[config.mk]
export PLATFORM = asap7
export DESIGN_NAME = occupancy_counter
export DESIGN_NICKNAME = d
export VERILOG_FILES = /design/src/rtl/counter_pkg.sv /design/src/rtl/button_debouncer.sv /design/src/rtl/occupancy_counter.sv
export SDC_FILE = /design/constraint.sdc
export NUM_CORES = 1
export LEC_CHECK = 0
export ABC_CLOCK_PERIOD_IN_PS = 380
export BUFFER_PORTS_ARGS = -buffer_cell BUFx4_ASAP7_75t_R
export CAP_MARGIN = 20
export CORE_UTILIZATION = 25
export CORNER = TC
export CTS_BUF_LIST = BUFx8_ASAP7_75t_R BUFx16f_ASAP7_75t_R
export CTS_CLUSTER_SIZE = 25
export DETAILED_ROUTE_END_ITERATION = 10
export HOLD_SLACK_MARGIN = 8.0
export PLACE_DENSITY_LB_ADDON = 0.3
export SLEW_MARGIN = 20
export SYNTH_ARGS = -nofsm -noshare
export SYNTH_HDL_FRONTEND = slang
export SYNTH_SLANG_ARGS = --single-unit
[constraint.sdc]
# times in ps, capacitances in fF
create_clock -name clk -period 380 [get_ports clk]
set_clock_uncertainty 10 [all_clocks]
set_input_delay 57 -clock clk [delete_from_list [all_inputs] [get_ports clk]]
set_output_delay 57 -clock clk [all_outputs]
set_load 2 [all_outputs]
[src/rtl/counter_pkg.sv]
// rtl/counter_pkg.sv - shared count type and defaults for the occupancy counter
package counter_pkg;

    localparam int unsigned COUNT_W                 = 4;
    localparam int unsigned MAX_COUNT_DEFAULT       = 9;
    localparam int unsigned DEBOUNCE_CYCLES_DEFAULT = 1_000_000;

    // Count value; the seven-segment controller takes its input in the same type
    typedef logic [COUNT_W-1:0] count_t;

endpackage : counter_pkg

[src/rtl/button_debouncer.sv]
// rtl/button_debouncer.sv - synchroniser, debounce filter and press-edge detector
module button_debouncer
    import counter_pkg::*;
#(
    parameter int unsigned DEBOUNCE_CYCLES = DEBOUNCE_CYCLES_DEFAULT
) (
    input  logic clk,
    input  logic rst,
    input  logic btn_raw,
    output logic press
);

    localparam int unsigned      CNT_W    = $clog2(DEBOUNCE_CYCLES);
    localparam logic [CNT_W-1:0] CNT_LAST = CNT_W'(DEBOUNCE_CYCLES - 1);

    logic             sync1_q;
    logic             sync2_q;
    logic [CNT_W-1:0] dcnt_q;
    logic [CNT_W-1:0] dcnt_d;
    logic             stable_q;
    logic             stable_d;
    logic             stable_dly_q;
    logic             press_q;

    // Two-flop synchroniser for the asynchronous button level
    always_ff @(posedge clk or posedge rst) begin
        if (rst) begin
            sync1_q <= 1'b0;
            sync2_q <= 1'b0;
        end else begin
            sync1_q <= btn_raw;
            sync2_q <= sync1_q;
        end
    end

    // A level change is accepted only after DEBOUNCE_CYCLES consecutive mismatching samples;
    // any agreeing sample restarts the run
    always_comb begin
        dcnt_d   = '0;
        stable_d = stable_q;
        if (sync2_q != stable_q) begin
            if (dcnt_q == CNT_LAST) begin
                stable_d = sync2_q;
            end else begin
                dcnt_d = dcnt_q + CNT_W'(1);
            end
        end
    end

    // Debounce state plus a one-cycle delayed copy of the filtered level for edge detection
    always_ff @(posedge clk or posedge rst) begin
        if (rst) begin
            dcnt_q       <= '0;
            stable_q     <= 1'b0;
            stable_dly_q <= 1'b0;
            press_q      <= 1'b0;
        end else begin
            dcnt_q       <= dcnt_d;
            stable_q     <= stable_d;
            stable_dly_q <= stable_q;
            press_q      <= stable_q & ~stable_dly_q;
        end
    end

    assign press = press_q;

endmodule : button_debouncer

[src/rtl/occupancy_counter.sv]
// rtl/occupancy_counter.sv - saturating up/down count driven by two debounced buttons
module occupancy_counter
    import counter_pkg::*;
#(
    parameter int unsigned DEBOUNCE_CYCLES = DEBOUNCE_CYCLES_DEFAULT,
    parameter int unsigned MAX_COUNT       = MAX_COUNT_DEFAULT
) (
    input  logic   clk,
    input  logic   rst,
    input  logic   btn_inc,
    input  logic   btn_dec,
    output count_t counter,
    output logic   full,
    output logic   empty
);

    localparam count_t MAX_C = count_t'(MAX_COUNT);

    logic   inc_press;
    logic   dec_press;
    count_t count_q;
    count_t count_d;
    logic   full_q;
    logic   empty_q;

    button_debouncer #(
        .DEBOUNCE_CYCLES (DEBOUNCE_CYCLES)
    ) u_inc_debouncer (
        .clk     (clk),
        .rst     (rst),
        .btn_raw (btn_inc),
        .press   (inc_press)
    );

    button_debouncer #(
        .DEBOUNCE_CYCLES (DEBOUNCE_CYCLES)
    ) u_dec_debouncer (
        .clk     (clk),
        .rst     (rst),
        .btn_raw (btn_dec),
        .press   (dec_press)
    );

    // Single-step saturating update; simultaneous presses cancel out
    always_comb begin
        count_d = count_q;
        case ({inc_press, dec_press})
            2'b10: if (count_q < MAX_C) count_d = count_q + count_t'(1);
            2'b01: if (count_q != '0)   count_d = count_q - count_t'(1);
            default: count_d = count_q;
        endcase
    end

    // Flags come from the next-state count so they move on the same edge as the count
    always_ff @(posedge clk or posedge rst) begin
        if (rst) begin
            count_q <= '0;
            full_q  <= 1'b0;
            empty_q <= 1'b1;
        end else begin
            count_q <= count_d;
            full_q  <= (count_d == MAX_C);
            empty_q <= (count_d == '0);
        end
    end

    assign counter = count_q;
    assign full    = full_q;
    assign empty   = empty_q;

endmodule : occupancy_counter

### After elaboration in Yosys (flattened, before gate mapping)

Cells that the tools add are included.

| word-level totals | value |
|---|---|
| flip-flop bits (word level) | 56 |
| input bits | 4 |
| logic and storage cells | 42 |
| output and inout port bits | 6 |

| operators by class | value |
|---|---|
| reductions and logical operators | 4 |
| bitwise gates (word level) | 4 |
| multiplexer cells | 7 |
| equal/unequal tests | 7 |
| add/sub/neg operators | 4 |
| magnitude comparators | 1 |

Operator list:

| operator | number |
|---|---|
| $mux W20 | 4 |
| $add A20 B1 Y20 const B | 2 |
| $eq A20 B20 Y1 const B | 2 |
| $mux W4 | 2 |
| $pmux W4 S2 | 1 |
| $add A4 B1 Y4 const B | 1 |
| $eq A4 B4 Y1 const B | 1 |
| $logic_not A4 Y1 | 1 |
| $lt A4 B4 Y1 const B | 1 |
| $reduce_and A2 Y1 | 2 |
| $reduce_bool A4 Y1 | 1 |
| $sub A4 B1 Y4 const B | 1 |
| $and A1 B1 Y1 | 2 |
| $eq A2 B1 Y1 const B | 1 |
| $eq A2 B2 Y1 const B | 1 |
| $ne A1 B1 Y1 | 2 |
| $not A1 Y1 | 2 |

### Logic depth before layout (Yosys ltp)

Gate-level depths: netlist of run 1.

| logic depth | value |
|---|---|
| word-level depth | 4 |
| mapped depth | 7 |
| gate-level depth less buffers | 6 |

### Hierarchy

A second synthesis of run 1 with hierarchy kept.

| second synthesis, totals | value |
|---|---|
| cells, all modules | 269 |
| area total of the unflattened synthesis | 42.122 sq um |

Modules (own cells, without submodules):

| module | seq. area each (sq um) | times used | area each (sq um) | cells an instance |
|---|---|---|---|---|
| button_debouncer | 9.477 | 2 | 17.773 | 110 |
| occupancy_counter | 2.274 | 1 | 6.576 | 49 |

### Least setup slack after synthesis of run 1

OpenSTA, ideal clock, no wires.

| path | value |
|---|---|
| path type | register to register |
| start point | register u_inc_debouncer.dcnt_q[0] |
| end point | register u_inc_debouncer.dcnt_q[18] |
| data required time | 351.2 ps |
| setup time | 18.8 ps |
| period minus slack after synthesis | 341.2 ps |
| slack | 38.8 ps |
| buffers on the path | 2 |
| stages on the path, launching flop included | 8 |
| arrival | 312.4 ps |
| cell sequence | DFFASRHQNx1 -> OR5x1 -> BUFx2 -> OR3x1 -> BUFx2 -> OR4x1 -> XOR2x2 -> AND2x2 |

| between the ends | value |
|---|---|
| longest elaborated chain between the ends | 3 |
| elaborated cells on any way between the ends | 4 |
| those cells by class | 1 x add/sub; 1 x eq/ne; 2 x mux |

Ends and longest elaborated chain:

| what | RTL line | text |
|---|---|---|
| from (decl) | button_debouncer.sv:18 | `logic [CNT_W-1:0] dcnt_q;` |
| from (signal assigned) | button_debouncer.sv:58 | `dcnt_q <= dcnt_d;` |
| $add A20 B1 Y20 or $eq A20 B20 Y1 (tied branches) | button_debouncer.sv:45, button_debouncer.sv:42 |  |
| $mux W20 * | button_debouncer.sv:42 | `if (dcnt_q == CNT_LAST) begin` |
| $mux W20 * | button_debouncer.sv:41 | `if (sync2_q != stable_q) begin` |
| named net u_inc_debouncer.dcnt_d[18] | button_debouncer.sv:19 | `logic [CNT_W-1:0] dcnt_d;` |

The timed path passes the listed nets; every way through them passes the cells marked *.
A chain may end at the register's enable or synchronous reset.

### Final worst setup path of run 1

| path | value |
|---|---|
| start point | register u_dec_debouncer.dcnt_q[0] |
| end point | register u_dec_debouncer.dcnt_q[17] |

| between the ends | value |
|---|---|
| longest elaborated chain between the ends | 3 |
| elaborated cells on any way between the ends | 4 |
| those cells by class | 1 x add/sub; 1 x eq/ne; 2 x mux |

Ends and longest elaborated chain:

| what | RTL line |
|---|---|
| from (decl) | button_debouncer.sv:18 |
| from (signal assigned) | button_debouncer.sv:58 |
| $add A20 B1 Y20 or $eq A20 B20 Y1 (tied branches) | button_debouncer.sv:45, button_debouncer.sv:42 |
| $mux W20 * | button_debouncer.sv:42 |
| $mux W20 * | button_debouncer.sv:41 |
| named net u_dec_debouncer.dcnt_d[17] | button_debouncer.sv:19 |

Marks and branches as above.

==> flow_summary.ini, run 1 <==
[run_status]
status = finished clean

[routing]
wl_m3_um = 295
routed_vias = 2390
detail_route.vias_per_cell = 5.77
drt-wirelength-per-cell_um = 1.45
antenna_left = 0
drt_first_iter_violations = 55
drt-total-wl_um = 601
m2Wirelength_um = 269
detail_route.drc_violations = 0
m4WireLength_um = 25
drt_first_pass_iters = 3

[timing]
finalMaxSlewViolations = 0
setup_viol = 0
min_period_ps = 342
finalHoldWorstSlack_ps = 19.2
setup_tns_ps = 0
fmax_ghz = 2.92
post-route-period-util_pct = 90.0
finalHoldViolCount = 0
max_slew.worst_pin.slew_ps = 138
timing.max_slew.rel_slack_pct = 56.9
rsz_0062_raised_after_global_routing = false

[worst_setup_path]
cp-startpoint = u_dec_debouncer.dcnt_q[0]$_DFF_PP0_
critical_path.n_buffers_inverters = 0
slowest_stage = OR5x1_ASAP7_75t_R
cp_common_cell = OR5x1_ASAP7_75t_R
worstPathCellList = OR5x1 > OR5x1 > OR3x1 > XOR2x2 > AND2x2
criticalPathCategory = flop to flop
crit_arrival_ps = 365
timing.rr.start = u_dec_debouncer.dcnt_q[0]$_DFF_PP0_
critical_path_depth = 5
cp_max_fo = 11
reg2reg_to = u_dec_debouncer.dcnt_q[17]$_DFF_PP0_
setup.worst_path.end_class = flop
timing.critical_path.max_delay_family = simple AND/OR/NAND/NOR gates
critical_path.startpoint_type = flop
ff2ff_path_depth = 5
cp_data_required_time_ps = 403
worst_path_largest_cell_delay_ps = 80
critical_path.endpoint = u_dec_debouncer.dcnt_q[17]$_DFF_PP0_
timing.reg2reg.setup_slack_ps = 38

[final_layout]
seqCellArea_um2 = 21.2
antenna_diode_instance_count = 0
drive_gt1_share_pct = 19.3
filler_cell_count = 738
final_cell_mix = DFFASRHQNx1_ASAP7_75t_R (56), TIEHIx1_ASAP7_75t_R (56), NAND2x1_ASAP7_75t_R (30), AND3x1_ASAP7_75t_R (30), INVx1_ASAP7_75t_R (22)
areaGrowthSynthToFinish_pct = 16.7
area_of_the_multi_input_gates_um2 = 16.7
finish.net_count = 325

[global_route]
grt_pass1_wl_um = 1030
grt_remaining_overflow = 0
largest_net_degree_at_the_start_of_global_routing = 32
vias_in_the_first_global_route = 2261
grtUsageTotal_pct = 3.67

[synthesis]
syn-cell-area_um2 = 39.8
synthesis.yosys.warnings = 1
synth.ff_latch_count = 56
synth.lib_cells_used.distinct = 28
synthCells = 256
synth_top_flop_cell = DFFASRHQNx1_ASAP7_75t_R
postSynth.asyncResetShare_pct = 100
synth-seq-area-share_pct = 53.4
synth.avg_cell_area_um2 = 0.155

[min_path]
min-delay-path-class = input pin to flop

[cts]
clk_pin_slew_ps = 20
clock_sink_count = 56
tritoncts = built
clk_path_buf_depth = 2
cts_setup_buffers = 0
htree_levels = 2
inserted_clock_buffers = 5
post_cts_resize_count = 0
clock_latency_ps = 51
root_buffer = BUFx8_ASAP7_75t_R
cts.hold.buffers_added = 2

[die]
std_cell_rows = 46
die_w_um = 14.6
core-area_um2 = 156
io-pin-count = 10
initial_core_util_pct = 25.5
die_h_um = 14.6
floorplan.die_area_um2 = 214

[power_and_ir_drop]
power.ir.vdd_worst_mv = 1.88
cell_leakage_power_nw = 30.9
power_density_mw_per_mm2 = 4790

[flow_run]
number_of_max_cap_violations = 0

[place]
gpl.final_weighted_congestion = 0.527
dp_hpwl_um = 423
placement.io_buffers = 9
## worst register-to-register path: stages, from the launching register on
cell and delay [ps]:
DFFASRHQNx1_ASAP7_75t_R 77, OR5x1_ASAP7_75t_R 52, OR5x1_ASAP7_75t_R 80, OR3x1_ASAP7_75t_R 50, XOR2x2_ASAP7_75t_R 38, AND2x2_ASAP7_75t_R 19
## synthesized netlist by cell type (4+ instances only)
cell type / n / area share, %
NOR2x1_ASAP7_75t_R: 6 / 1.3
NAND2x1_ASAP7_75t_R: 30 / 6.6
OAI21x1_ASAP7_75t_R: 9 / 2.6
AND4x1_ASAP7_75t_R: 6 / 1.5
AO21x1_ASAP7_75t_R: 5 / 1.1
OR5x1_ASAP7_75t_R: 7 / 2.1
INVx1_ASAP7_75t_R: 22 / 2.4
OR4x1_ASAP7_75t_R: 6 / 1.5
AND5x1_ASAP7_75t_R: 4 / 1.2
BUFx2_ASAP7_75t_R: 9 / 1.6
AND3x1_ASAP7_75t_R: 30 / 6.6
DFFASRHQNx1_ASAP7_75t_R: 56 / 53
XOR2x2_ASAP7_75t_R: 9 / 3.6
AND2x2_ASAP7_75t_R: 14 / 3.1
OR3x1_ASAP7_75t_R: 19 / 4.2
OR2x2_ASAP7_75t_R: 9 / 2.0
## layer usage
layer  up-vias  GRT usage, %  part of all wire, %
M5           0          1.05                  1.7
M3          59          6.93                   49
M4           4          1.01                  4.2
M2        1384          8.96                   45
M1         943             -                    -
M6           0             0                    0
M7           -             0                    0
## metrics by stage
stage,setup WS [ps],cells,total power [mW],area (um2),util (%)
6_report,38.1,414,0.222,46.4,29.7
5_1_grt,28.4,414,0.233,46.4,29.7
4_1_cts,39.6,414,0.226,46.4,29.7
3_5_place_dp,42.5,404,0.123,45.2,28.9
3_3_place_gp,45.2,404,0.123,45.2,28.9
2_1_floorplan,38.8,311,0.120,42.2,-
## cell families after synthesis
kind of cell	count (synthesis)	share of synthesized area [%]
simple gates	134	31.1
flops	56	53.4
buf+inv	33	4.66
compound gates	22	6.71
xor+xnor	10	4.03
other cells	1	0.110
## cell type report
type	instances	share of cell area (%)
Clock buffer	5	1.88
Clock inverter	3	0.377
Inverter	22	2.10
Multi-Input combinational cell	166	35.9
Sequential cell	56	45.7
Tap cell	92	5.78
Tie cell	56	5.28
Timing Repair Buffer	14	2.98
## worst min-delay path by stage
stage                                      startpoint                           endpoint  slack (ps)  cells past startpoint
floorplan                                     btn_dec  u_dec_debouncer.sync1_q$_DFF_PP0_          37                      0
global placement    u_inc_debouncer.sync1_q$_DFF_PP0_  u_inc_debouncer.sync2_q$_DFF_PP0_          37                      1
detailed placement  u_inc_debouncer.sync1_q$_DFF_PP0_  u_inc_debouncer.sync2_q$_DFF_PP0_          38                      1
CTS                                           btn_inc  u_inc_debouncer.sync1_q$_DFF_PP0_          19                      2
global route                                  btn_inc  u_inc_debouncer.sync1_q$_DFF_PP0_          17                      2
finish                                        btn_inc  u_inc_debouncer.sync1_q$_DFF_PP0_          19                      2
## report_power, final
part	internal (mW)	total (mW)	switching, mW
Sequential	0.102	0.105	0.00236
Combinational	0.00476	0.0156	0.0108
Clock	0.0474	0.102	0.0547
(Power assumes the default switching activity.)
==> run 2, diff against run 1 <==
BUFFER_PORTS_ARGS = not set   (was -buffer_cell BUFx4_ASAP7_75t_R)
DONT_BUFFER_PORTS = 1   (was not set)
==> run 2 against run 1 <==
  * Critical path depth did not move
  * Cell count fell by 1.2%
  * Hold slack got worse by 7.4 ps
  * Total power rose by 3.6%
  * Global-route usage rose by 0.13 points
  * Sequential power barely moved
  * Non-clock buffer count fell by 5
  * Fmax fell by 0.73%
  * Sequential share of layout area rose by 0.57 points
==> flow_summary.ini, run 2 (synthesized netlist as in run 1, its figures left out) <==
[cts]
clk_path_buf_depth = 2
root_buffer = BUFx8_ASAP7_75t_R
htree_levels = 2
clock_sink_count = 56
cts_setup_buffers = 0
post_cts_resize_count = 0
inserted_clock_buffers = 5
tritoncts = built
clk_pin_slew_ps = 21
clock_latency_ps = 52

[timing]
timing.max_slew.rel_slack_pct = 57.7
post-route-period-util_pct = 90.6
rsz_0062_raised_after_global_routing = false
setup_tns_ps = 0
finalMaxSlewViolations = 0
finalHoldWorstSlack_ps = 11.8
fmax_ghz = 2.90
min_period_ps = 344
max_slew.worst_pin.slew_ps = 135
setup_viol = 0
finalHoldViolCount = 0

[worst_setup_path]
critical_path.startpoint_type = flop
worst_path_largest_cell_delay_ps = 80
cp_data_required_time_ps = 405
critical_path.n_buffers_inverters = 0
cp_common_cell = OR5x1_ASAP7_75t_R
cp-startpoint = u_dec_debouncer.dcnt_q[0]$_DFF_PP0_
timing.rr.start = u_dec_debouncer.dcnt_q[0]$_DFF_PP0_
timing.critical_path.max_delay_family = simple AND/OR/NAND/NOR gates
criticalPathCategory = flop to flop
crit_arrival_ps = 369
cp_max_fo = 11
slowest_stage = OR5x1_ASAP7_75t_R
worstPathCellList = OR5x1 > OR5x1 > OR3x1 > XOR2x2 > AND2x2
setup.worst_path.end_class = flop

[final_layout]
final_cell_mix = DFFASRHQNx1_ASAP7_75t_R (56), TIEHIx1_ASAP7_75t_R (56), NAND2x1_ASAP7_75t_R (30), AND3x1_ASAP7_75t_R (30), INVx1_ASAP7_75t_R (21)
area_of_the_multi_input_gates_um2 = 16.7
filler_cell_count = 727
finish.net_count = 320
drive_gt1_share_pct = 18.3
antenna_diode_instance_count = 0
seqCellArea_um2 = 21.2
areaGrowthSynthToFinish_pct = 15.3

[routing]
drt-wirelength-per-cell_um = 1.49
antenna_left = 0
detail_route.vias_per_cell = 5.89
routed_vias = 2408
detail_route.drc_violations = 0
drt_first_pass_iters = 4
drt-total-wl_um = 611
drt_first_iter_violations = 142

[power_and_ir_drop]
cellInternalPower_mw = 0.156
power.share.switching_pct = 32.2
cell_leakage_power_nw = 29.6
power_frac_seq_pct = 45.4
clock_power_share_pct = 47.9
comb_power_share_pct = 6.7
power.ir.vdd_worst_mv = 1.76
power_density_mw_per_mm2 = 5020
power_switching_mw = 0.0741

[global_route]
largest_net_degree_at_the_start_of_global_routing = 31
vias_in_the_first_global_route = 2214
grt_remaining_overflow = 0
grt_pass1_wl_um = 1050
grtUsageTotal_pct = 3.81

[die]
std_cell_rows = 46
floorplan.die_area_um2 = 214
core-area_um2 = 156
initial_core_util_pct = 25.5
io-pin-count = 10
die_h_um = 14.6
die_w_um = 14.6

[place]
gpl.final_weighted_congestion = 0.527
placement.io_buffers = 0
dp_hpwl_um = 429

[run_status]
status = finished clean

[min_path]
min-delay-path-class = input pin to flop
min_from = btn_inc

[flow_run]
number_of_max_cap_violations = 0
run 2: cell count changes in the layout (fill, tap and decap cells not counted):
| cell | delta |
|---|---|
| BUFx4_ASAP7_75t_R | -9 |
| BUFx2_ASAP7_75t_R | +3 |
| BUFx3_ASAP7_75t_R | +2 |
| BUFx6f_ASAP7_75t_R | -1 |
| INVx1_ASAP7_75t_R | -1 |
| INVx2_ASAP7_75t_R | -1 |
| INVx4_ASAP7_75t_R | +1 |
| INVx6_ASAP7_75t_R | +1 |
run 2: layout make-up:
type	instances	share of cell area, %
Clock buffer	5	1.91
Tap cell	92	5.85
Tie cell	56	5.34
Multi-Input combinational cell	166	36.3
Sequential cell	56	46.3
Clock inverter	3	0.604
Inverter	22	2.13
Timing Repair Buffer	9	1.56
run 2: routing by layer:
| layer | GRT usage [%] | wire, um | vias to the layer above |
|---|---|---|---|
| M4 | 1.40 | 41 | 6 |
| M3 | 6.83 | 293 | 81 |
| M2 | 9.30 | 264 | 1388 |
| M7 | 0 | 0 | - |
| M5 | 1.17 | 11 | 0 |
| M6 | 0 | 0 | 0 |
| M1 | - | - | 933 |
run 2: path summary, 6_finish.rpt:
kind	to	slack, ps	cells past startpoint
setup / recovery	u_dec_debouncer.dcnt_q[17]$_DFF_PP0_	36	5
hold / removal	u_inc_debouncer.sync1_q$_DFF_PP0_	12	2
setup reg to reg	u_dec_debouncer.dcnt_q[17]$_DFF_PP0_	36	5
hold reg to reg	u_inc_debouncer.sync2_q$_DFF_PP0_	37	1
max in group asynchronous	full$_DFF_PP0_	249	3
min in group asynchronous	u_inc_debouncer.sync1_q$_DFF_PP0_	22	2
run 2: repair_timing:
action | in CTS | in global routing
hold endpoints to repair | 10 | 0
endpoints found under the setup margin | 0 | 0
hold buffers | 5 | 0
run 2: power by group through the flow:
stage / clock network (mW) / logic [mW] / registers, mW
global route: 0.120 / 0.0169 / 0.105
detailed placement: 0 / 0.0145 / 0.108
CTS: 0.114 / 0.0155 / 0.105
floorplan: 0 / 0.0128 / 0.108
finish: 0.110 / 0.0154 / 0.105
global placement: 0 / 0.0145 / 0.108
run 2: per-stage QoR:
stage / cell area (um2) / utilization, % / std cells / setup slack, ps / total power, mW
after detailed placement: 44.3 / 28.4 / 396 / 40.9 / 0.122
after global placement: 44.3 / 28.4 / 396 / 44.5 / 0.122
after floorplan: 42.2 / - / 311 / 38.8 / 0.120
final: 45.9 / 29.3 / 409 / 35.6 / 0.230
after global routing: 45.9 / 29.3 / 409 / 27.1 / 0.242
after CTS: 45.9 / 29.3 / 409 / 36.7 / 0.234
==> run 3, diff against run 2 <==
CORE_ASPECT_RATIO = 1.25   (was not set)
CORE_MARGIN = 2   (was not set)
==> run 3 against run 2 <==
  * First-iteration DRC count fell by 49%
  * Hold slack got worse by 0.19 ps
  * Flip-flop and latch count did not move
  * Die area rose by 30%
  * Final area rose by 0.89%
  * Combinational power barely moved
  * Global-route usage fell by 0.84 points
  * Core utilization rose by 0.71 points
  * Critical path depth did not move
  * Via count barely moved
  * Largest cell class unchanged
==> flow_summary.ini, run 3 (synthesized netlist as in run 1, its figures left out) <==
[routing]
drt-wirelength-per-cell_um = 1.54
antenna_left = 0
detail_route.drc_violations = 0
drt_first_pass_iters = 2
detail_route.vias_per_cell = 5.75
drt-total-wl_um = 645
drt_first_iter_violations = 73
routed_vias = 2409

[final_layout]
finish.net_count = 320
drive_gt1_share_pct = 18.3
layoutNonFillerInstCount = 419
final_cell_mix = DFFASRHQNx1_ASAP7_75t_R (56), TIEHIx1_ASAP7_75t_R (56), NAND2x1_ASAP7_75t_R (30), AND3x1_ASAP7_75t_R (30), INVx1_ASAP7_75t_R (21)
area_of_the_multi_input_gates_um2 = 16.7
areaGrowthSynthToFinish_pct = 16.3
filler_cell_count = 729
antenna_diode_instance_count = 0
seqCellArea_um2 = 21.2

[place]
placement.io_buffers = 0
dp.cells = 406
gpl.final_weighted_congestion = 0.531
dp_hpwl_um = 452
dp_slack_ps = 41.3

[flow_run]
number_of_max_cap_violations = 0

[die]
die_w_um = 15.3
io-pin-count = 10
die_h_um = 18.1
floorplan.die_area_um2 = 277
initial_core_util_pct = 25.8
core-area_um2 = 154
std_cell_rows = 51

[timing]
setup_tns_ps = 0
timing.max_slew.rel_slack_pct = 58.2
max_slew.worst_pin.slew_ps = 134
setup_viol = 0
finalHoldViolCount = 0
fmax_ghz = 2.92
min_period_ps = 343
finalHoldWorstSlack_ps = 11.6
rsz_0062_raised_after_global_routing = false
finalMaxSlewViolations = 0
setup_slack_ps = 37.3
post-route-period-util_pct = 90.2

[run_status]
status = finished clean

[cts]
root_buffer = BUFx8_ASAP7_75t_R
cts_setup_buffers = 0
clk_pin_slew_ps = 21
inserted_clock_buffers = 5
tritoncts = built
htree_levels = 2
clock_sink_count = 56
clk_path_buf_depth = 2
clock_latency_ps = 52

[worst_setup_path]
criticalPathCategory = flop to flop
cp_max_fo = 11
critical_path.startpoint_type = flop
setup.worst_path.end_class = flop
crit_arrival_ps = 370
cp_data_required_time_ps = 408

[power_and_ir_drop]
cell_leakage_power_nw = 29.9
final_total_power_mw = 0.236
power_density_mw_per_mm2 = 5100
power.ir.vdd_worst_mv = 1.79

[global_route]
vias_in_the_first_global_route = 2267
grt_pass1_wl_um = 1070
grt_remaining_overflow = 0
grtUsageTotal_pct = 2.97
largest_net_degree_at_the_start_of_global_routing = 30

[min_path]
min-delay-path-class = input pin to flop
==> run 3: worst paths after layout <==
| check | from | to | slack, ps | cells after the start |
|---|---|---|---|---|
| max | u_dec_debouncer.dcnt_q[0]$_DFF_PP0_ | u_dec_debouncer.dcnt_q[17]$_DFF_PP0_ | 37 | 5 |
| max reg2reg | u_dec_debouncer.dcnt_q[0]$_DFF_PP0_ | u_dec_debouncer.dcnt_q[17]$_DFF_PP0_ | 37 | 5 |
| min | btn_dec | u_dec_debouncer.sync1_q$_DFF_PP0_ | 12 | 2 |
| max in group asynchronous | rst | u_inc_debouncer.sync1_q$_DFF_PP0_ | 258 | 3 |
| min reg2reg | u_dec_debouncer.sync1_q$_DFF_PP0_ | u_dec_debouncer.sync2_q$_DFF_PP0_ | 36 | 1 |
| min in group asynchronous | rst | u_dec_debouncer.press$_DFF_PP0_ | 20 | 2 |
==> run 3: final cells by class <==
| type | count | share of cell area (%) |
|---|---|---|
| multi-input combinational | 166 | 36.0 |
| tie | 56 | 5.29 |
| sequential | 56 | 45.9 |
| timing repair buffer | 9 | 1.67 |
| clock inverter | 3 | 0.725 |
| tap | 102 | 6.43 |
| clock buffer | 5 | 1.89 |
| inverter | 22 | 2.11 |
==> run 3: per-layer routing <==
| metal | track usage (%) | routed length [um] |
|---|---|---|
| M7 | 0 | 0 |
| M6 | 0 | 0 |
| M2 | 6.29 | 257 |
| M5 | 0.957 | 12 |
| M3 | 6.18 | 340 |
| M4 | 0.980 | 34 |
==> run 3: timing repair <==
item                                    in CTS  in global routing
endpoints found under the hold margin       28                  0
resized for setup                            0                  0
hold buffers                                 5                  0
endpoints found under the setup margin       0                  0
==> run 3: critical path: stages (launching register included) <==
cell	delay (ps)
DFFASRHQNx1_ASAP7_75t_R	79
OR5x1_ASAP7_75t_R	51
OR5x1_ASAP7_75t_R	80
OR3x1_ASAP7_75t_R	50
XOR2x2_ASAP7_75t_R	38
AND2x2_ASAP7_75t_R	19
==> run 3: per-stage QoR <==
step / utilization [%] / instance area (um2)
5_1_grt: 30.1 / 46.3
3_5_place_dp: 29.0 / 44.7
6_report: 30.1 / 46.3
3_3_place_gp: 29.0 / 44.7
2_1_floorplan: - / 42.2
4_1_cts: 30.1 / 46.3
==> run 3: power breakdown <==
group,switching [mW],leakage (nW),internal [mW]
sequential,0.00236,8.16,0.102
combinational,0.0109,20.1,0.00445
clock,0.0652,1.63,0.0508
total,0.0785,29.9,0.158
